## config.mk

```make
export PLATFORM = ihp-sg13g2
export DESIGN_NAME = mux_rr_arbiter_8_flat
export DESIGN_NICKNAME = d
export VERILOG_FILES = /design/src/rtl/mux_rr_arbiter_8_if.sv /design/src/rtl/mux_rr_arbiter_8.sv /design/src/flat_wrapper.sv
export SDC_FILE = /design/constraint.sdc
export NUM_CORES = 1
export LEC_CHECK = 0
export ABC_AREA = 1
export BUFFER_PORTS_ARGS = -buffer_cell sg13g2_buf_2
export CAP_MARGIN = 20
export CORE_MARGIN = 35
export CORE_UTILIZATION = 40
export DETAILED_ROUTE_END_ITERATION = 7
export PLACE_DENSITY = 0.68
export SYNTH_ARGS = -nofsm -noshare
export SYNTH_HDL_FRONTEND = slang
export SYNTH_SLANG_ARGS = --single-unit
```

## constraint.sdc

```tcl
create_clock -name clk -period 1.35 [get_ports clk]
set_clock_uncertainty 0.1 [all_clocks]
set_input_delay 0.0675 -clock clk [delete_from_list [all_inputs] [get_ports clk]]
set_output_delay 0.0675 -clock clk [all_outputs]
set_load 0.02 [all_outputs]
```

## src/rtl/mux_rr_arbiter_8_if.sv

```systemverilog
// ---------------------------------------------------------------------------
// mux_rr_arbiter_8_if
// Bundles the request, data, and output-channel signals of the 8-way
// round-robin arbiter.
//   master : the arbiter side. It takes req/d0..d7/out_ready and drives
//            out_valid/out_data/sel/gnt/busy.
//   slave  : the environment side, which covers the sources and the consumer.
// Parameter N : data width of each source and of out_data.
// ---------------------------------------------------------------------------
interface mux_rr_arbiter_8_if #(
  parameter int N = 4
);
  logic [7:0]   req;
  logic [N-1:0] d0, d1, d2, d3, d4, d5, d6, d7;
  logic         out_ready;
  logic         out_valid;
  logic [N-1:0] out_data;
  logic [2:0]   sel;
  logic [7:0]   gnt;
  logic         busy;

  modport master (
    input  req, d0, d1, d2, d3, d4, d5, d6, d7, out_ready,
    output out_valid, out_data, sel, gnt, busy
  );

  modport slave (
    output req, d0, d1, d2, d3, d4, d5, d6, d7, out_ready,
    input  out_valid, out_data, sel, gnt, busy
  );
endinterface

```

## src/rtl/mux_rr_arbiter_8.sv

```systemverilog
// ---------------------------------------------------------------------------
// mux_rr_arbiter_8
// Round-robin arbiter that shares one N-bit valid/ready output channel among
// 8 requesters. It picks a source, drives the 3-bit select of an internal 8:1
// data mux, and pulses a one-hot gnt when the beat of that source is consumed.
//
// Ports
//   clk : rising-edge clock
//   rst : synchronous reset, active-high
//   bus : mux_rr_arbiter_8_if.master
//         req[7:0], d0..d7, out_ready  (inputs)
//         out_valid, out_data, sel, gnt, busy (outputs)
//
// Parameters
//   N        : data width
//   HOLD_MAX : maximum number of back-to-back beats per grant (1..15).
//              This parameter is used only when burst hold is compiled in.
//
// Build option
//   `define ARB_HOLD_EN compiles in burst hold. A granted source that keeps
//   req high gets up to HOLD_MAX beats with no IDLE bubble between them.
// ---------------------------------------------------------------------------
module mux_rr_arbiter_8 #(
  parameter int N        = 4,
  parameter int HOLD_MAX = 4
) (
  input  logic              clk,
  input  logic              rst,
  mux_rr_arbiter_8_if.master bus
);

  typedef enum logic {
    IDLE  = 1'b0,
    GRANT = 1'b1
  } state_t;

  state_t     state_reg, state_next;
  logic [2:0] ptr_reg, ptr_next;
  logic [2:0] sel_reg, sel_next;
`ifdef ARB_HOLD_EN
  logic [3:0] cnt_reg, cnt_next;
`endif

  logic [N-1:0] d_arr [8];
  logic [2:0]   pick;
  logic         pick_valid;
  logic         in_grant;
  logic         req_sel;
  logic         out_valid;
  logic         transfer;
  logic [7:0]   gnt_vec;

  assign d_arr[0] = bus.d0;
  assign d_arr[1] = bus.d1;
  assign d_arr[2] = bus.d2;
  assign d_arr[3] = bus.d3;
  assign d_arr[4] = bus.d4;
  assign d_arr[5] = bus.d5;
  assign d_arr[6] = bus.d6;
  assign d_arr[7] = bus.d7;

  // The loop scans from the farthest index down to ptr so that the lowest
  // offset from ptr is written last and therefore wins.
  always_comb begin
    pick       = 3'd0;
    pick_valid = 1'b0;
    for (int k = 7; k >= 0; k--) begin
      if (bus.req[ptr_reg + 3'(k)]) begin
        pick       = ptr_reg + 3'(k);
        pick_valid = 1'b1;
      end
    end
  end

  // The outputs are masked by rst so that nothing is presented or granted
  // during the reset cycle, even when the arbiter was mid-transfer.
  assign in_grant  = (state_reg == GRANT) && !rst;
  assign req_sel   = bus.req[sel_reg];
  assign out_valid = in_grant & req_sel;
  assign transfer  = out_valid & bus.out_ready;

  genvar gi;
  generate
    for (gi = 0; gi < 8; gi++) begin : g_gnt
      assign gnt_vec[gi] = transfer & (sel_reg == 3'(gi));
    end
  endgenerate

  assign bus.out_valid = out_valid;
  assign bus.out_data  = d_arr[sel_reg];
  assign bus.sel       = sel_reg;
  assign bus.gnt       = gnt_vec;
  assign bus.busy      = in_grant;

  always_comb begin
    state_next = state_reg;
    ptr_next   = ptr_reg;
    sel_next   = sel_reg;
`ifdef ARB_HOLD_EN
    cnt_next   = cnt_reg;
`endif
    case (state_reg)
      IDLE: begin
        if (pick_valid) begin
          sel_next   = pick;
          state_next = GRANT;
`ifdef ARB_HOLD_EN
          cnt_next   = 4'd0;
`endif
        end
      end
      GRANT: begin
`ifdef ARB_HOLD_EN
        if (transfer) begin
          // The decision to stay is made at the transfer edge. The source
          // holds req high while it has more beats, so no bubble is needed.
          if ((cnt_reg + 4'd1) < 4'(HOLD_MAX)) begin
            cnt_next = cnt_reg + 4'd1;
          end else begin
            ptr_next   = sel_reg + 3'd1;
            state_next = IDLE;
          end
        end else if (!req_sel) begin
          // If the source drops req after at least one beat, that is a normal
          // release and ptr advances. If it drops req before any beat, that is
          // an abort and ptr keeps its value.
          if (cnt_reg != 4'd0) begin
            ptr_next = sel_reg + 3'd1;
          end
          state_next = IDLE;
        end
`else
        if (transfer) begin
          ptr_next   = sel_reg + 3'd1;
          state_next = IDLE;
        end else if (!req_sel) begin
          state_next = IDLE;
        end
`endif
      end
      default: state_next = IDLE;
    endcase
  end

  always_ff @(posedge clk) begin
    if (rst) begin
      state_reg <= IDLE;
      ptr_reg   <= 3'd0;
      sel_reg   <= 3'd0;
`ifdef ARB_HOLD_EN
      cnt_reg   <= 4'd0;
`endif
    end else begin
      state_reg <= state_next;
      ptr_reg   <= ptr_next;
      sel_reg   <= sel_next;
`ifdef ARB_HOLD_EN
      cnt_reg   <= cnt_next;
`endif
    end
  end

endmodule

```

## src/flat_wrapper.sv

```systemverilog
// flat-port wrapper written by rule: the top's interface ports become plain ports
module mux_rr_arbiter_8_flat 
#(
  parameter int N        = 4,
  parameter int HOLD_MAX = 4
)
  (clk, rst, bus_req, bus_d0, bus_d1, bus_d2, bus_d3, bus_d4, bus_d5, bus_d6, bus_d7, bus_out_ready, bus_out_valid, bus_out_data, bus_sel, bus_gnt, bus_busy);
  mux_rr_arbiter_8_if #(.N(N)) bus_i ();
  input  logic clk;
  input  logic rst;
  input wire logic [$bits(bus_i.req)-1:0] bus_req;
  input wire logic [$bits(bus_i.d0)-1:0] bus_d0;
  input wire logic [$bits(bus_i.d1)-1:0] bus_d1;
  input wire logic [$bits(bus_i.d2)-1:0] bus_d2;
  input wire logic [$bits(bus_i.d3)-1:0] bus_d3;
  input wire logic [$bits(bus_i.d4)-1:0] bus_d4;
  input wire logic [$bits(bus_i.d5)-1:0] bus_d5;
  input wire logic [$bits(bus_i.d6)-1:0] bus_d6;
  input wire logic [$bits(bus_i.d7)-1:0] bus_d7;
  input wire logic [$bits(bus_i.out_ready)-1:0] bus_out_ready;
  output wire logic [$bits(bus_i.out_valid)-1:0] bus_out_valid;
  output wire logic [$bits(bus_i.out_data)-1:0] bus_out_data;
  output wire logic [$bits(bus_i.sel)-1:0] bus_sel;
  output wire logic [$bits(bus_i.gnt)-1:0] bus_gnt;
  output wire logic [$bits(bus_i.busy)-1:0] bus_busy;
  assign bus_i.req = bus_req;
  assign bus_i.d0 = bus_d0;
  assign bus_i.d1 = bus_d1;
  assign bus_i.d2 = bus_d2;
  assign bus_i.d3 = bus_d3;
  assign bus_i.d4 = bus_d4;
  assign bus_i.d5 = bus_d5;
  assign bus_i.d6 = bus_d6;
  assign bus_i.d7 = bus_d7;
  assign bus_i.out_ready = bus_out_ready;
  assign bus_out_valid = bus_i.out_valid;
  assign bus_out_data = bus_i.out_data;
  assign bus_sel = bus_i.sel;
  assign bus_gnt = bus_i.gnt;
  assign bus_busy = bus_i.busy;
  mux_rr_arbiter_8 #(.N(N), .HOLD_MAX(HOLD_MAX)) u_core (.clk(clk), .rst(rst), .bus(bus_i));
endmodule
```

==> results.sh, run 1 <==
export IMPL_grt_pass1_wl_um=13470
export IMPL_layout_drive_gt1_share_pct=32.84
export IMPL_max_freq_mhz=627.8
export IMPL_drc_errors=0
export IMPL_dr_wl_metal3_um=3643
export IMPL_critPathMaxStageDelay_ns=0.24
export IMPL_cts_reportedPaths_clkPinSlew_ns=0.03
export IMPL_placeableCoreArea_sq_um=5481
export IMPL_hold_viol=0
export IMPL_grt_setup_unrepaired="yes"
export IMPL_yosys_warnings=1
export IMPL_synthesis_instances=231
export IMPL_cts_inserted_buffers=3
export IMPL_postRouteAntennaNets=0
export IMPL_slew_violations=0
export IMPL_dieHeight_um=146.4
export IMPL_fanout_violations=0
export IMPL_wl_metal4_um=476
export IMPL_drt_wirelength_per_cell_um=22.46
export IMPL_clkLatencyLatePin_ns=0.16
export IMPL_final_cells=408
export IMPL_synth_seq_cells=7
export IMPL_cellPowerDensity_nw_per_um2=296.8
export IMPL_layout_commonest_cell="sg13g2_buf_1"
export IMPL_worst_slew_pin_transition_ns=0.2415
export IMPL_routed_wirelength_um=9165
export IMPL_critical_path_class="flip-flop to flip-flop"
export IMPL_worst_hold_path_class="input port to flip-flop"
export IMPL_worst_ep_required_time_ns=1.29
export IMPL_cts_max_level=1
export IMPL_total_gr_overflow=0
export IMPL_netlist_area_leader_share_pct=19.60
export IMPL_clk_path_buf_depth=2
export IMPL_nNetsFinal=452
export IMPL_design_die_area_sq_um=21430
export IMPL_floorplan_initialDensity_pct=42.57
export IMPL_critical_path_endpoint_type="flip-flop"
export IMPL_io_buffers=59
export IMPL_synth_seq_area_share_pct=14.70
export IMPL_start_kind="flip-flop"
export IMPL_timing_final_crit_share_pct=118.0
export IMPL_worstPathMaxFanout=7
export IMPL_power_leakage_nw=120.4
export IMPL_highest_layer="Metal4"
export IMPL_worst_ep_arrival_time_ns=1.53
export IMPL_reg2reg_setup_slack_ns=-0.24
export IMPL_route_layer_metal2_wl_um=5045
export IMPL_run_status="finished, violations left"
export IMPL_ios=60
export IMPL_maxSlewHeadroom_pct=90.37
export IMPL_n_tap_cell=0
export IMPL_cts_sink_count=7
export IMPL_syn_mean_instance_area_sq_um=10.10
export IMPL_final_fill_count=290
export IMPL_routed_via_count_divided_by_cell_count=5.346
export IMPL_grt_max_degree=9
export IMPL_cts_tree="done"
export IMPL_worstPathCellList="xnor2_1 -> buf_1 -> nand2_2 -> nand2_2 -> nor2_2 -> or2_2 -> nor2_2 -> buf_2 -> nand2_2 -> nand2_2 -> nor2_2 -> a21oi_2 -> a21oi_2"
export IMPL_drt_pass1_iterations=4
export IMPL_worst_path_max_delay_cell="sg13g2_dfrbpq_2"
export IMPL_fp_row_count=19
export IMPL_worst_hold_slack_ns=0.08436
export IMPL_antennaDiodeCount=0
export IMPL_groute_usage_overall_pct=5.405
export IMPL_final_period_minus_worst_setup_slack_ns=1.593
export IMPL_failed_checks="negative setup slack"
export IMPL_clk_root_buffer_cell="sg13g2_buf_4"
export IMPL_vdd_ir_drop_worst_mv=5.945
export IMPL_max_cap_violations=0
export IMPL_finalSetupViolCount=16
export IMPL_grt_pass1_vias=2049
export IMPL_detail_route_iter0_violations=181
export IMPL_yosys_area_top_type="sg13g2_nand2_1"
export IMPL_vias=2181
export IMPL_antenna_found_initial=0
export IMPL_numPlacedInstances=356
export IMPL_detailedPlace_worstSlack_ns=-0.1621
export IMPL_mostFrequentLayoutCells="94 x sg13g2_buf_1, 68 x sg13g2_buf_2, 51 x sg13g2_nand2_1, 21 x sg13g2_inv_1, 19 x sg13g2_nand3_1"
export IMPL_dp_hpwl_um=7048
export IMPL_area_growth_from_synthesis_to_layout_pct=71.00
export IMPL_setup_slack_ns=-0.2428
export IMPL_netlist_top_cells_area="sg13g2_nand2_1 20%, sg13g2_dfrbpq_1 15%, sg13g2_nor2_1 8.1%, sg13g2_nand3_1 7.4%, sg13g2_inv_1 5.1%"
export IMPL_gp_routability_congestion=0.5383
export IMPL_die_width_um=146.4
export IMPL_cell_type_with_the_highest_occurrence_count_on_the_critical_path="sg13g2_nand2_2"
export IMPL_synthDistinctLibCells=25
export IMPL_post_synth_instance_area_sq_um=2333
export IMPL_synth_flop_cell="sg13g2_dfrbpq_1"
==> where the power goes <==
part | total, W | internal, W | switching (W)
combinational | 0.000724 | 0.000330 | 0.000394
sequential | 0.000329 | 0.000310 | 0.0000186
clock | 0.000132 | 0.0000833 | 0.0000483
total | 0.00118 | 0.000724 | 0.000461
==> metrics by stage <==
stage	TNS, ns	util (%)	area [sq um]	power, W
6_report	-3.065	72.79	3990	0.001184
3_5_place_dp	-0.6103	60.77	3331	0.0009019
4_1_cts	-1.531	69.84	3828	0.001126
5_1_grt	-4.557	72.79	3990	0.001257
2_1_floorplan	-0.2195	-	2395	0.0006654
3_3_place_gp	-0.5307	60.77	3331	0.0008989
==> cell type report <==
type	instances	area, sq um	share of cell area (%)
Multi-Input combinational cell	191	1849	46.34
Timing Repair Buffer	173	1535	38.47
Sequential cell	7	350.2	8.777
Inverter	26	156.0	3.911
Tie cell	7	50.80	1.273
Clock buffer	3	43.55	1.091
Clock inverter	1	5.443	0.1364
==> cells by family after synthesis <==
logic type	count (synthesis)	synth area share (%)
AOI/OAI and AO/OA	44	20.05
xor gates and xnor gates	7	4.355
buffers and inverters	32	12.13
DFF	7	14.70
other	1	0.3111
and+or+nand+nor	140	48.45
==> synthesized netlist by cell type, types with 3 or more instances <==
| cell type | n |
|---|---|
| sg13g2_a21oi_1 | 11 |
| sg13g2_a221oi_1 | 8 |
| sg13g2_a22oi_1 | 10 |
| sg13g2_and2_1 | 3 |
| sg13g2_dfrbpq_1 | 7 |
| sg13g2_inv_1 | 22 |
| sg13g2_inv_2 | 4 |
| sg13g2_nand2_1 | 63 |
| sg13g2_nand2_2 | 4 |
| sg13g2_nand2b_1 | 3 |
| sg13g2_nand3_1 | 19 |
| sg13g2_nor2_1 | 26 |
| sg13g2_nor2_2 | 5 |
| sg13g2_nor2b_1 | 8 |
| sg13g2_nor3_1 | 7 |
| sg13g2_o21ai_1 | 13 |
| sg13g2_xnor2_1 | 6 |
==> per-layer routing <==
metal	track usage, %	up-vias
Metal3	8.207	85
Metal1	-	1118
Metal2	14.01	978
Metal4	0	0
Metal5	0	-
==> worst max-delay path: cells and delay by family, from the launching register on <==
| kind | cells | cell delay (ns) |
|---|---|---|
| flip-flops | 1 | 0.24 |
| AND/OR/NAND/NOR | 8 | 0.51 |
| buffers and inverters | 2 | 0.24 |
| AO/OA/AOI/OAI | 2 | 0.15 |
| XOR/XNOR | 1 | 0.24 |
==> path summary, 6_finish.rpt <==
check | from | depth (start not counted) | endpoint
worst max-delay path | u_core.ptr_reg[0] | 13 | u_core.bus.sel[0]
worst max register to register | u_core.ptr_reg[0] | 13 | u_core.bus.sel[0]
worst min-delay path | rst | 4 | u_core.bus.sel[1]
worst min register to register | u_core.state_reg | 3 | u_core.state_reg
==> what timing repair did <==
item / 4_1_cts / 5_1_grt
hold endpoints to repair: 3 / 0
setup buffers: 37 / 10
pin swaps: 19 / 7
setup endpoints to repair: 16 / 20
resized for setup: 31 / 21
hold buffers: 2 / 0
Power figures use the tool's default switching activity.
==> run 2, diff against run 1 <==
--- a/config.mk
+++ b/config.mk
@@ -12,6 +12,7 @@
 export CORE_UTILIZATION = 40
 export DETAILED_ROUTE_END_ITERATION = 7
 export PLACE_DENSITY = 0.68
+export SETUP_SLACK_MARGIN = 0.5
 export SYNTH_ARGS = -nofsm -noshare
 export SYNTH_HDL_FRONTEND = slang
 export SYNTH_SLANG_ARGS = --single-unit
==> run 2 against run 1 <==
Against the previous run: the flow still finishes with violations (negative setup slack); critical path depth down 1; clock power barely moved; worst setup slack gained 0.041 ns; via count decreased by 6.6%; largest cell class unchanged; largest power group unchanged.
==> results.sh, run 2 (synthesis results as in run 1) <==
export IMPL_routed_via_count_divided_by_cell_count=5.403
export IMPL_worstPathCellList="buf_8 -> nand2_2 -> xnor2_1 -> buf_1 -> o21ai_1 -> nor2_2 -> nand2_2 -> nor2_2 -> nor2_2 -> inv_2 -> nor2b_1 -> a21oi_1"
export IMPL_layout_commonest_cell="sg13g2_buf_2"
export IMPL_worst_ep_arrival_time_ns=1.49
export IMPL_cpLargestDelayFamily="simple AND/OR/NAND/NOR gates"
export IMPL_postRouteAntennaNets=0
export IMPL_cts_tree="done"
export IMPL_worst_path_max_delay_cell="sg13g2_dfrbpq_2"
export IMPL_start_kind="flip-flop"
export IMPL_critPathMaxStageDelay_ns=0.26
export IMPL_mostFrequentLayoutCells="67 x sg13g2_buf_2, 63 x sg13g2_buf_1, 50 x sg13g2_nand2_1, 19 x sg13g2_nand3_1"
export IMPL_n_tap_cell=0
export IMPL_finalSetupViolCount=19
export IMPL_total_gr_overflow=0
export IMPL_fanout_violations=0
export IMPL_floorplan_initialDensity_pct=42.57
export IMPL_grt_setup_unrepaired="yes"
export IMPL_cell_type_with_the_highest_occurrence_count_on_the_critical_path="sg13g2_nor2_2"
export IMPL_ios=60
export IMPL_vdd_ir_drop_worst_mv=7.300
export IMPL_reg2regPathDepth=12
export IMPL_final_cells=377
export IMPL_layout_drive_gt1_share_pct=36.07
export IMPL_cts_reportedPaths_clkPinSlew_ns=0.04
export IMPL_io_buffers=59
export IMPL_grt_pass1_vias=1947
export IMPL_failed_checks="negative setup slack"
export IMPL_max_cap_violations=0
export IMPL_area_growth_from_synthesis_to_layout_pct=60.96
export IMPL_routed_wirelength_um=8703
export IMPL_cts_max_level=1
export IMPL_timing_final_crit_share_pct=115.0
export IMPL_nNetsFinal=421
export IMPL_dp_hpwl_um=7028
export IMPL_worst_slew_pin_transition_ns=0.2139
export IMPL_reg2reg_to="u_core.bus.sel[1]"
export IMPL_worstPathMaxFanout=7
export IMPL_maxSlewHeadroom_pct=91.47
export IMPL_dieHeight_um=146.4
export IMPL_drt_wirelength_per_cell_um=23.08
export IMPL_setup_slack_ns=-0.2022
export IMPL_max_freq_mhz=644.2
export IMPL_critical_path_endpoint_type="flip-flop"
export IMPL_cellPowerDensity_nw_per_um2=303.0
export IMPL_placeableCoreArea_sq_um=5481
export IMPL_clk_path_buf_depth=2
export IMPL_worst_ep_required_time_ns=1.29
export IMPL_gp_routability_congestion=0.5599
export IMPL_worst_hold_path_class="input port to flip-flop"
export IMPL_numPlacedInstances=343
export IMPL_critical_path_class="flip-flop to flip-flop"
export IMPL_worst_hold_slack_ns=0.06102
export IMPL_clk_root_buffer_cell="sg13g2_buf_4"
export IMPL_cts_sink_count=7
export IMPL_clkLatencyLatePin_ns=0.16
export IMPL_drt_pass1_iterations=4
export IMPL_vias=2037
export IMPL_die_width_um=146.4
export IMPL_cts_inserted_buffers=3
export IMPL_worst_path_buf_inv=3
export IMPL_drc_errors=0
export IMPL_reg2reg_setup_slack_ns=-0.20
export IMPL_antenna_found_initial=0
export IMPL_slew_violations=0
export IMPL_r2r_start="u_core.ptr_reg[0]"
export IMPL_report_power_total_w=0.001138
export IMPL_grt_pass1_wl_um=12660
export IMPL_fp_row_count=19
export IMPL_hold_path_end="u_core.bus.sel[2]"
export IMPL_hold_viol=0
export IMPL_antennaDiodeCount=0
export IMPL_worst_hold_startpoint="rst"
export IMPL_design_die_area_sq_um=21430
export IMPL_final_period_minus_worst_setup_slack_ns=1.552
export IMPL_power_leakage_nw=129.3
export IMPL_grt_max_degree=9
export IMPL_detail_route_iter0_violations=137
export IMPL_worst_hold_path_num_cells=4
export IMPL_run_status="finished, violations left"
export IMPL_groute_usage_overall_pct=5.096
run 2: changes by cell type in the layout (fill, tap and decap cells not counted), sizes merged:
cell | before | now
buf | 174 | 143
run 2: final cells by class:
class | instances | area (sq um)
Clock inverter | 1 | 5.443
Multi-Input combinational cell | 191 | 1831
Timing Repair Buffer | 142 | 1306
Tie cell | 7 | 50.80
Fill cell | 309 | 1725
Sequential cell | 7 | 352.0
Clock buffer | 3 | 43.55
Inverter | 26 | 166.9
run 2: worst reg2reg max path, stage by stage (launching register included):
cell and delay [ns]:
sg13g2_dfrbpq_2 0.26, sg13g2_buf_8 0.11, sg13g2_nand2_2 0.07, sg13g2_xnor2_1 0.17
sg13g2_buf_1 0.10, sg13g2_o21ai_1 0.17, sg13g2_nor2_2 0.08, sg13g2_nand2_2 0.04
sg13g2_nor2_2 0.04, sg13g2_nor2_2 0.13, sg13g2_inv_2 0.05, sg13g2_nor2b_1 0.06
sg13g2_a21oi_1 0.06
run 2: layer usage:
metal   part of all wire (%)  wire [um]  GRT usage [%]
Metal2                    52       4484          12.70
Metal3                    43       3724          8.142
Metal4                   5.7        494              0
Metal5                     0          0              0
run 2: how the worst max path moves through the flow:
stage,start,end,slack [ns],depth (start not counted)
6_report,u_core.ptr_reg[0],u_core.bus.sel[1],-0.20,12
5_1_grt,u_core.ptr_reg[0],u_core.bus.sel[0],-0.28,11
4_1_cts,u_core.bus.sel[0],bus_gnt[5],-0.13,9
3_5_place_dp,u_core.ptr_reg[1],u_core.bus.sel[1],-0.16,11
3_3_place_gp,u_core.ptr_reg[1],u_core.bus.sel[0],-0.14,11
2_1_floorplan,u_core.ptr_reg[0],u_core.bus.sel[0],-0.02,12
run 2: where the power goes:
| part | internal (W) | switching, W | total [W] |
|---|---|---|---|
| registers | 0.000311 | 0.0000213 | 0.000333 |
| logic | 0.000307 | 0.000365 | 0.000672 |
| clock network | 0.0000833 | 0.0000504 | 0.000134 |
run 2: through the flow:
stage | setup slack (ns) | utilization, % | setup TNS, ns | instance area, sq um
2_1_floorplan | -0.01878 | - | -0.05306 | 2478
3_3_place_gp | -0.1367 | 59.58 | -0.5106 | 3266
3_5_place_dp | -0.1575 | 59.58 | -0.5744 | 3266
4_1_cts | -0.1341 | 64.91 | -1.306 | 3558
5_1_grt | -0.2770 | 68.52 | -3.395 | 3756
6_report | -0.2022 | 68.52 | -1.958 | 3756
run 2: what timing repair did:
action / CTS / global route
hold endpoints to repair: 3 / 0
setup buffers: 15 / 13
hold buffers: 2 / 0
resized for setup: 24 / 19
pin swaps: 11 / 11
endpoints found under the setup margin: 21 / 20
==> run 3, diff against run 2 <==
--- a/config.mk
+++ b/config.mk
@@ -5,13 +5,11 @@
 export SDC_FILE = /design/constraint.sdc
 export NUM_CORES = 1
 export LEC_CHECK = 0
-export ABC_AREA = 1
 export BUFFER_PORTS_ARGS = -buffer_cell sg13g2_buf_2
 export CAP_MARGIN = 20
 export CORE_MARGIN = 35
 export CORE_UTILIZATION = 40
 export DETAILED_ROUTE_END_ITERATION = 7
-export PLACE_DENSITY = 0.68
 export SETUP_SLACK_MARGIN = 0.5
 export SYNTH_ARGS = -nofsm -noshare
 export SYNTH_HDL_FRONTEND = slang
==> run 3 against run 2 <==
Against the previous run: the run still ends with negative setup slack unresolved; clock-buffer cell count unchanged; worst hold slack worse by 0.024 ns; via count rose by 15%; final cell count up 0.80%; combinational power is 3.7% lower; area after synthesis is 37% higher; power decreased by 2.9%; register-to-register slack is essentially flat; die area is 19% higher; routed wire length increased by 29%; utilization down 1.0 points.
==> results.sh, run 3 <==
export IMPL_antenna_found_initial=0
export IMPL_worstPathMaxFanout=7
export IMPL_power_leakage_nw=200.0
export IMPL_cts_reportedPaths_clkPinSlew_ns=0.04
export IMPL_drc_errors=0
export IMPL_drt_wirelength_per_cell_um=29.44
export IMPL_die_width_um=159.5
export IMPL_synth_common_cells="20 x sg13g2_mux2_1, 18 x sg13g2_a21oi_1, 17 x sg13g2_nor2_1"
export IMPL_cts_inserted_buffers=3
export IMPL_wl_metal4_um=629
export IMPL_detail_route_iter0_violations=176
export IMPL_worst_slew_pin_transition_ns=0.2176
export IMPL_route_layer_metal2_wl_um=5685
export IMPL_routed_wirelength_um=11190
export IMPL_synthesis_instances=225
export IMPL_clk_root_buffer_cell="sg13g2_buf_4"
export IMPL_critical_path_class="flip-flop to flip-flop"
export IMPL_design_die_area_sq_um=25420
export IMPL_hold_viol=0
export IMPL_failed_checks="negative setup slack"
export IMPL_area_growth_from_synthesis_to_layout_pct=56.58
export IMPL_total_gr_overflow=0
export IMPL_reg2reg_setup_slack_ns=-0.19
export IMPL_layout_commonest_cell="sg13g2_buf_1"
export IMPL_timing_final_crit_share_pct=114.0
export IMPL_synth_flop_cell="sg13g2_dfrbpq_1"
export IMPL_synthDistinctLibCells=35
export IMPL_grt_pass1_vias=2246
export IMPL_postRouteAntennaNets=0
export IMPL_yosys_cell_count_top_type="sg13g2_mux2_1"
export IMPL_finish_instance_area_sq_um=5011
export IMPL_cts_sink_count=7
export IMPL_setup_worst_path_start="u_core.ptr_reg[0]"
export IMPL_vias=2342
export IMPL_max_freq_mhz=649.9
export IMPL_final_period_minus_worst_setup_slack_ns=1.539
export IMPL_r2r_start="u_core.ptr_reg[0]"
export IMPL_maxSlewHeadroom_pct=91.32
export IMPL_multi_input_area_sq_um=2562
export IMPL_reg2reg_to="u_core.bus.sel[1]"
export IMPL_cts_tree="done"
export IMPL_dp_hpwl_um=8611
export IMPL_critical_path_endpoint_type="flip-flop"
export IMPL_finalSetupViolCount=15
export IMPL_groute_usage_overall_pct=5.387
export IMPL_synth_seq_cells=7
export IMPL_io_buffers=59
export IMPL_critPathCapture="u_core.bus.sel[1]"
export IMPL_clkLatencyLatePin_ns=0.17
export IMPL_max_cap_violations=0
export IMPL_vdd_ir_drop_worst_mv=2.456
export IMPL_floorplan_initialDensity_pct=43.11
export IMPL_synth_seq_area_share_pct=10.71
export IMPL_post_synth_instance_area_sq_um=3201
export IMPL_grt_setup_unrepaired="yes"
export IMPL_nNetsFinal=424
export IMPL_netlist_area_leader_share_pct=19.05
export IMPL_dieHeight_um=159.5
export IMPL_netlist_top_cells_area="sg13g2_mux4_1 19%, sg13g2_mux2_1 11%, sg13g2_dfrbpq_1 11%, sg13g2_a21oi_1 5.1%, sg13g2_buf_16 4.3%"
export IMPL_grt_pass1_wl_um=16010
export IMPL_cellPowerDensity_nw_per_um2=220.5
export IMPL_grt_max_degree=9
export IMPL_clk_path_buf_depth=2
export IMPL_placeableCoreArea_sq_um=7425
export IMPL_start_kind="flip-flop"
export IMPL_mostFrequentLayoutCells="72 x sg13g2_buf_1, 64 x sg13g2_buf_2, 22 x sg13g2_buf_8, 16 x sg13g2_mux4_1, 15 x sg13g2_mux2_1"
export IMPL_fanout_violations=0
export IMPL_placed_area_sq_um=4255
export IMPL_run_status="finished, violations left"
export IMPL_ios=60
export IMPL_area_sequential_sq_um=350.2
export IMPL_antennaDiodeCount=0
export IMPL_slew_violations=0
export IMPL_reg2regPathDepth=8
export IMPL_finalSetupTns_ns=-1.310
export IMPL_final_fill_count=357
export IMPL_worst_hold_path_class="input port to flip-flop"
export IMPL_yosys_warnings=1
export IMPL_fp_row_count=22
export IMPL_yosys_area_top_type="sg13g2_mux4_1"
export IMPL_cts_max_level=1
export IMPL_dr_wl_metal3_um=4872
export IMPL_drt_pass1_iterations=4
export IMPL_worst_ep_required_time_ns=1.28
export IMPL_setup_slack_ns=-0.1888
export IMPL_worst_ep_arrival_time_ns=1.47
export IMPL_routed_via_count_divided_by_cell_count=6.163
export IMPL_n_tap_cell=0
export IMPL_gp_routability_congestion=0.5868
export IMPL_layout_drive_gt1_share_pct=37.63
export IMPL_syn_mean_instance_area_sq_um=14.22
## run 3: cell count changes after synthesis, sizes merged, moves of 6 or more
cell and delta:
nand2 -52, mux2 +22, buf +18, inv -16
mux4 +16, nand3 -14, nor2 -13, a21oi +8
nand2b +8, nor3 +8, nor4 +7, a22oi -6
## run 3: worst min-delay path by stage
stage	startpoint	endpoint	slack [ns]	cells after the start
4_1_cts	bus_out_ready	u_core.state_reg	0.03	3
3_5_place_dp	rst	u_core.bus.sel[0]	0.16	2
3_3_place_gp	rst	u_core.bus.sel[2]	0.16	2
5_1_grt	bus_out_ready	u_core.state_reg	0.05	3
6_report	bus_out_ready	u_core.state_reg	0.04	3
2_1_floorplan	rst	u_core.bus.sel[2]	0.02	1
## run 3: report_power, final
| part | internal (W) | switching, W |
|---|---|---|
| Clock | 0.0000836 | 0.0000598 |
| Combinational | 0.000390 | 0.000257 |
| Sequential | 0.000299 | 0.0000154 |
## run 3: stage by stage
| stage | cells | util [%] | hold slack, ns | power [W] | setup WS, ns |
|---|---|---|---|---|---|
| 2_1_floorplan | 231 | - | 0.02018 | 0.0006631 | -0.05686 |
| 3_3_place_gp | 357 | 57.31 | 0.1594 | 0.0007879 | -0.1358 |
| 3_5_place_dp | 357 | 57.31 | 0.1573 | 0.0007957 | -0.1656 |
| 4_1_cts | 374 | 64.20 | 0.03382 | 0.001035 | -0.1794 |
| 5_1_grt | 380 | 67.50 | 0.04616 | 0.001155 | -0.2652 |
| 6_report | 380 | 67.50 | 0.03698 | 0.001105 | -0.1888 |
## run 3: critical path, stage by stage, from the launching register on
cell	delay, ns
sg13g2_dfrbpq_2	0.21
sg13g2_buf_8	0.10
sg13g2_mux4_1	0.26
sg13g2_a21oi_2	0.08
sg13g2_o21ai_1	0.07
sg13g2_a221oi_1	0.16
sg13g2_nor4_1	0.09
sg13g2_or4_1	0.21
sg13g2_a221oi_1	0.12
## run 3: repair_timing
action	in CTS	in global routing
endpoints found under the hold margin	3	0
hold buffers	3	0
setup endpoints to repair	21	22
pin swaps	18	11
gates resized for setup	39	22
setup buffers	10	6
## run 3: area by class of cell
type	instances	share of cell area (%)
clock inverter	1	0.1086
inverter	10	1.159
sequential	7	6.988
timing repair buffer	169	38.74
clock buffer	3	0.8689
tie	7	1.014
multi-input combinational	183	51.12
## run 3: logic make-up (layout without fill, tap and decap cells)
group | after synthesis | count (layout) | synth area share, %
AO/OA/AOI/OAI | 48 | 48 | 15.81
XOR/XNOR | 3 | 3 | 1.361
buffers and inverters | 34 | 183 | 13.89
flip-flops | 7 | 7 | 10.71
multiplexers | 38 | 38 | 31.63
other | 1 | 7 | 0.2268
AND/OR/NAND/NOR | 94 | 94 | 26.36
## run 3: routing by layer
metal	GRT usage (%)	part of all wire (%)	vias to the layer above
Metal5	0	0	-
Metal4	0	5.6	0
Metal3	9.020	44	97
Metal2	12.94	51	1087
Metal1	-	-	1158
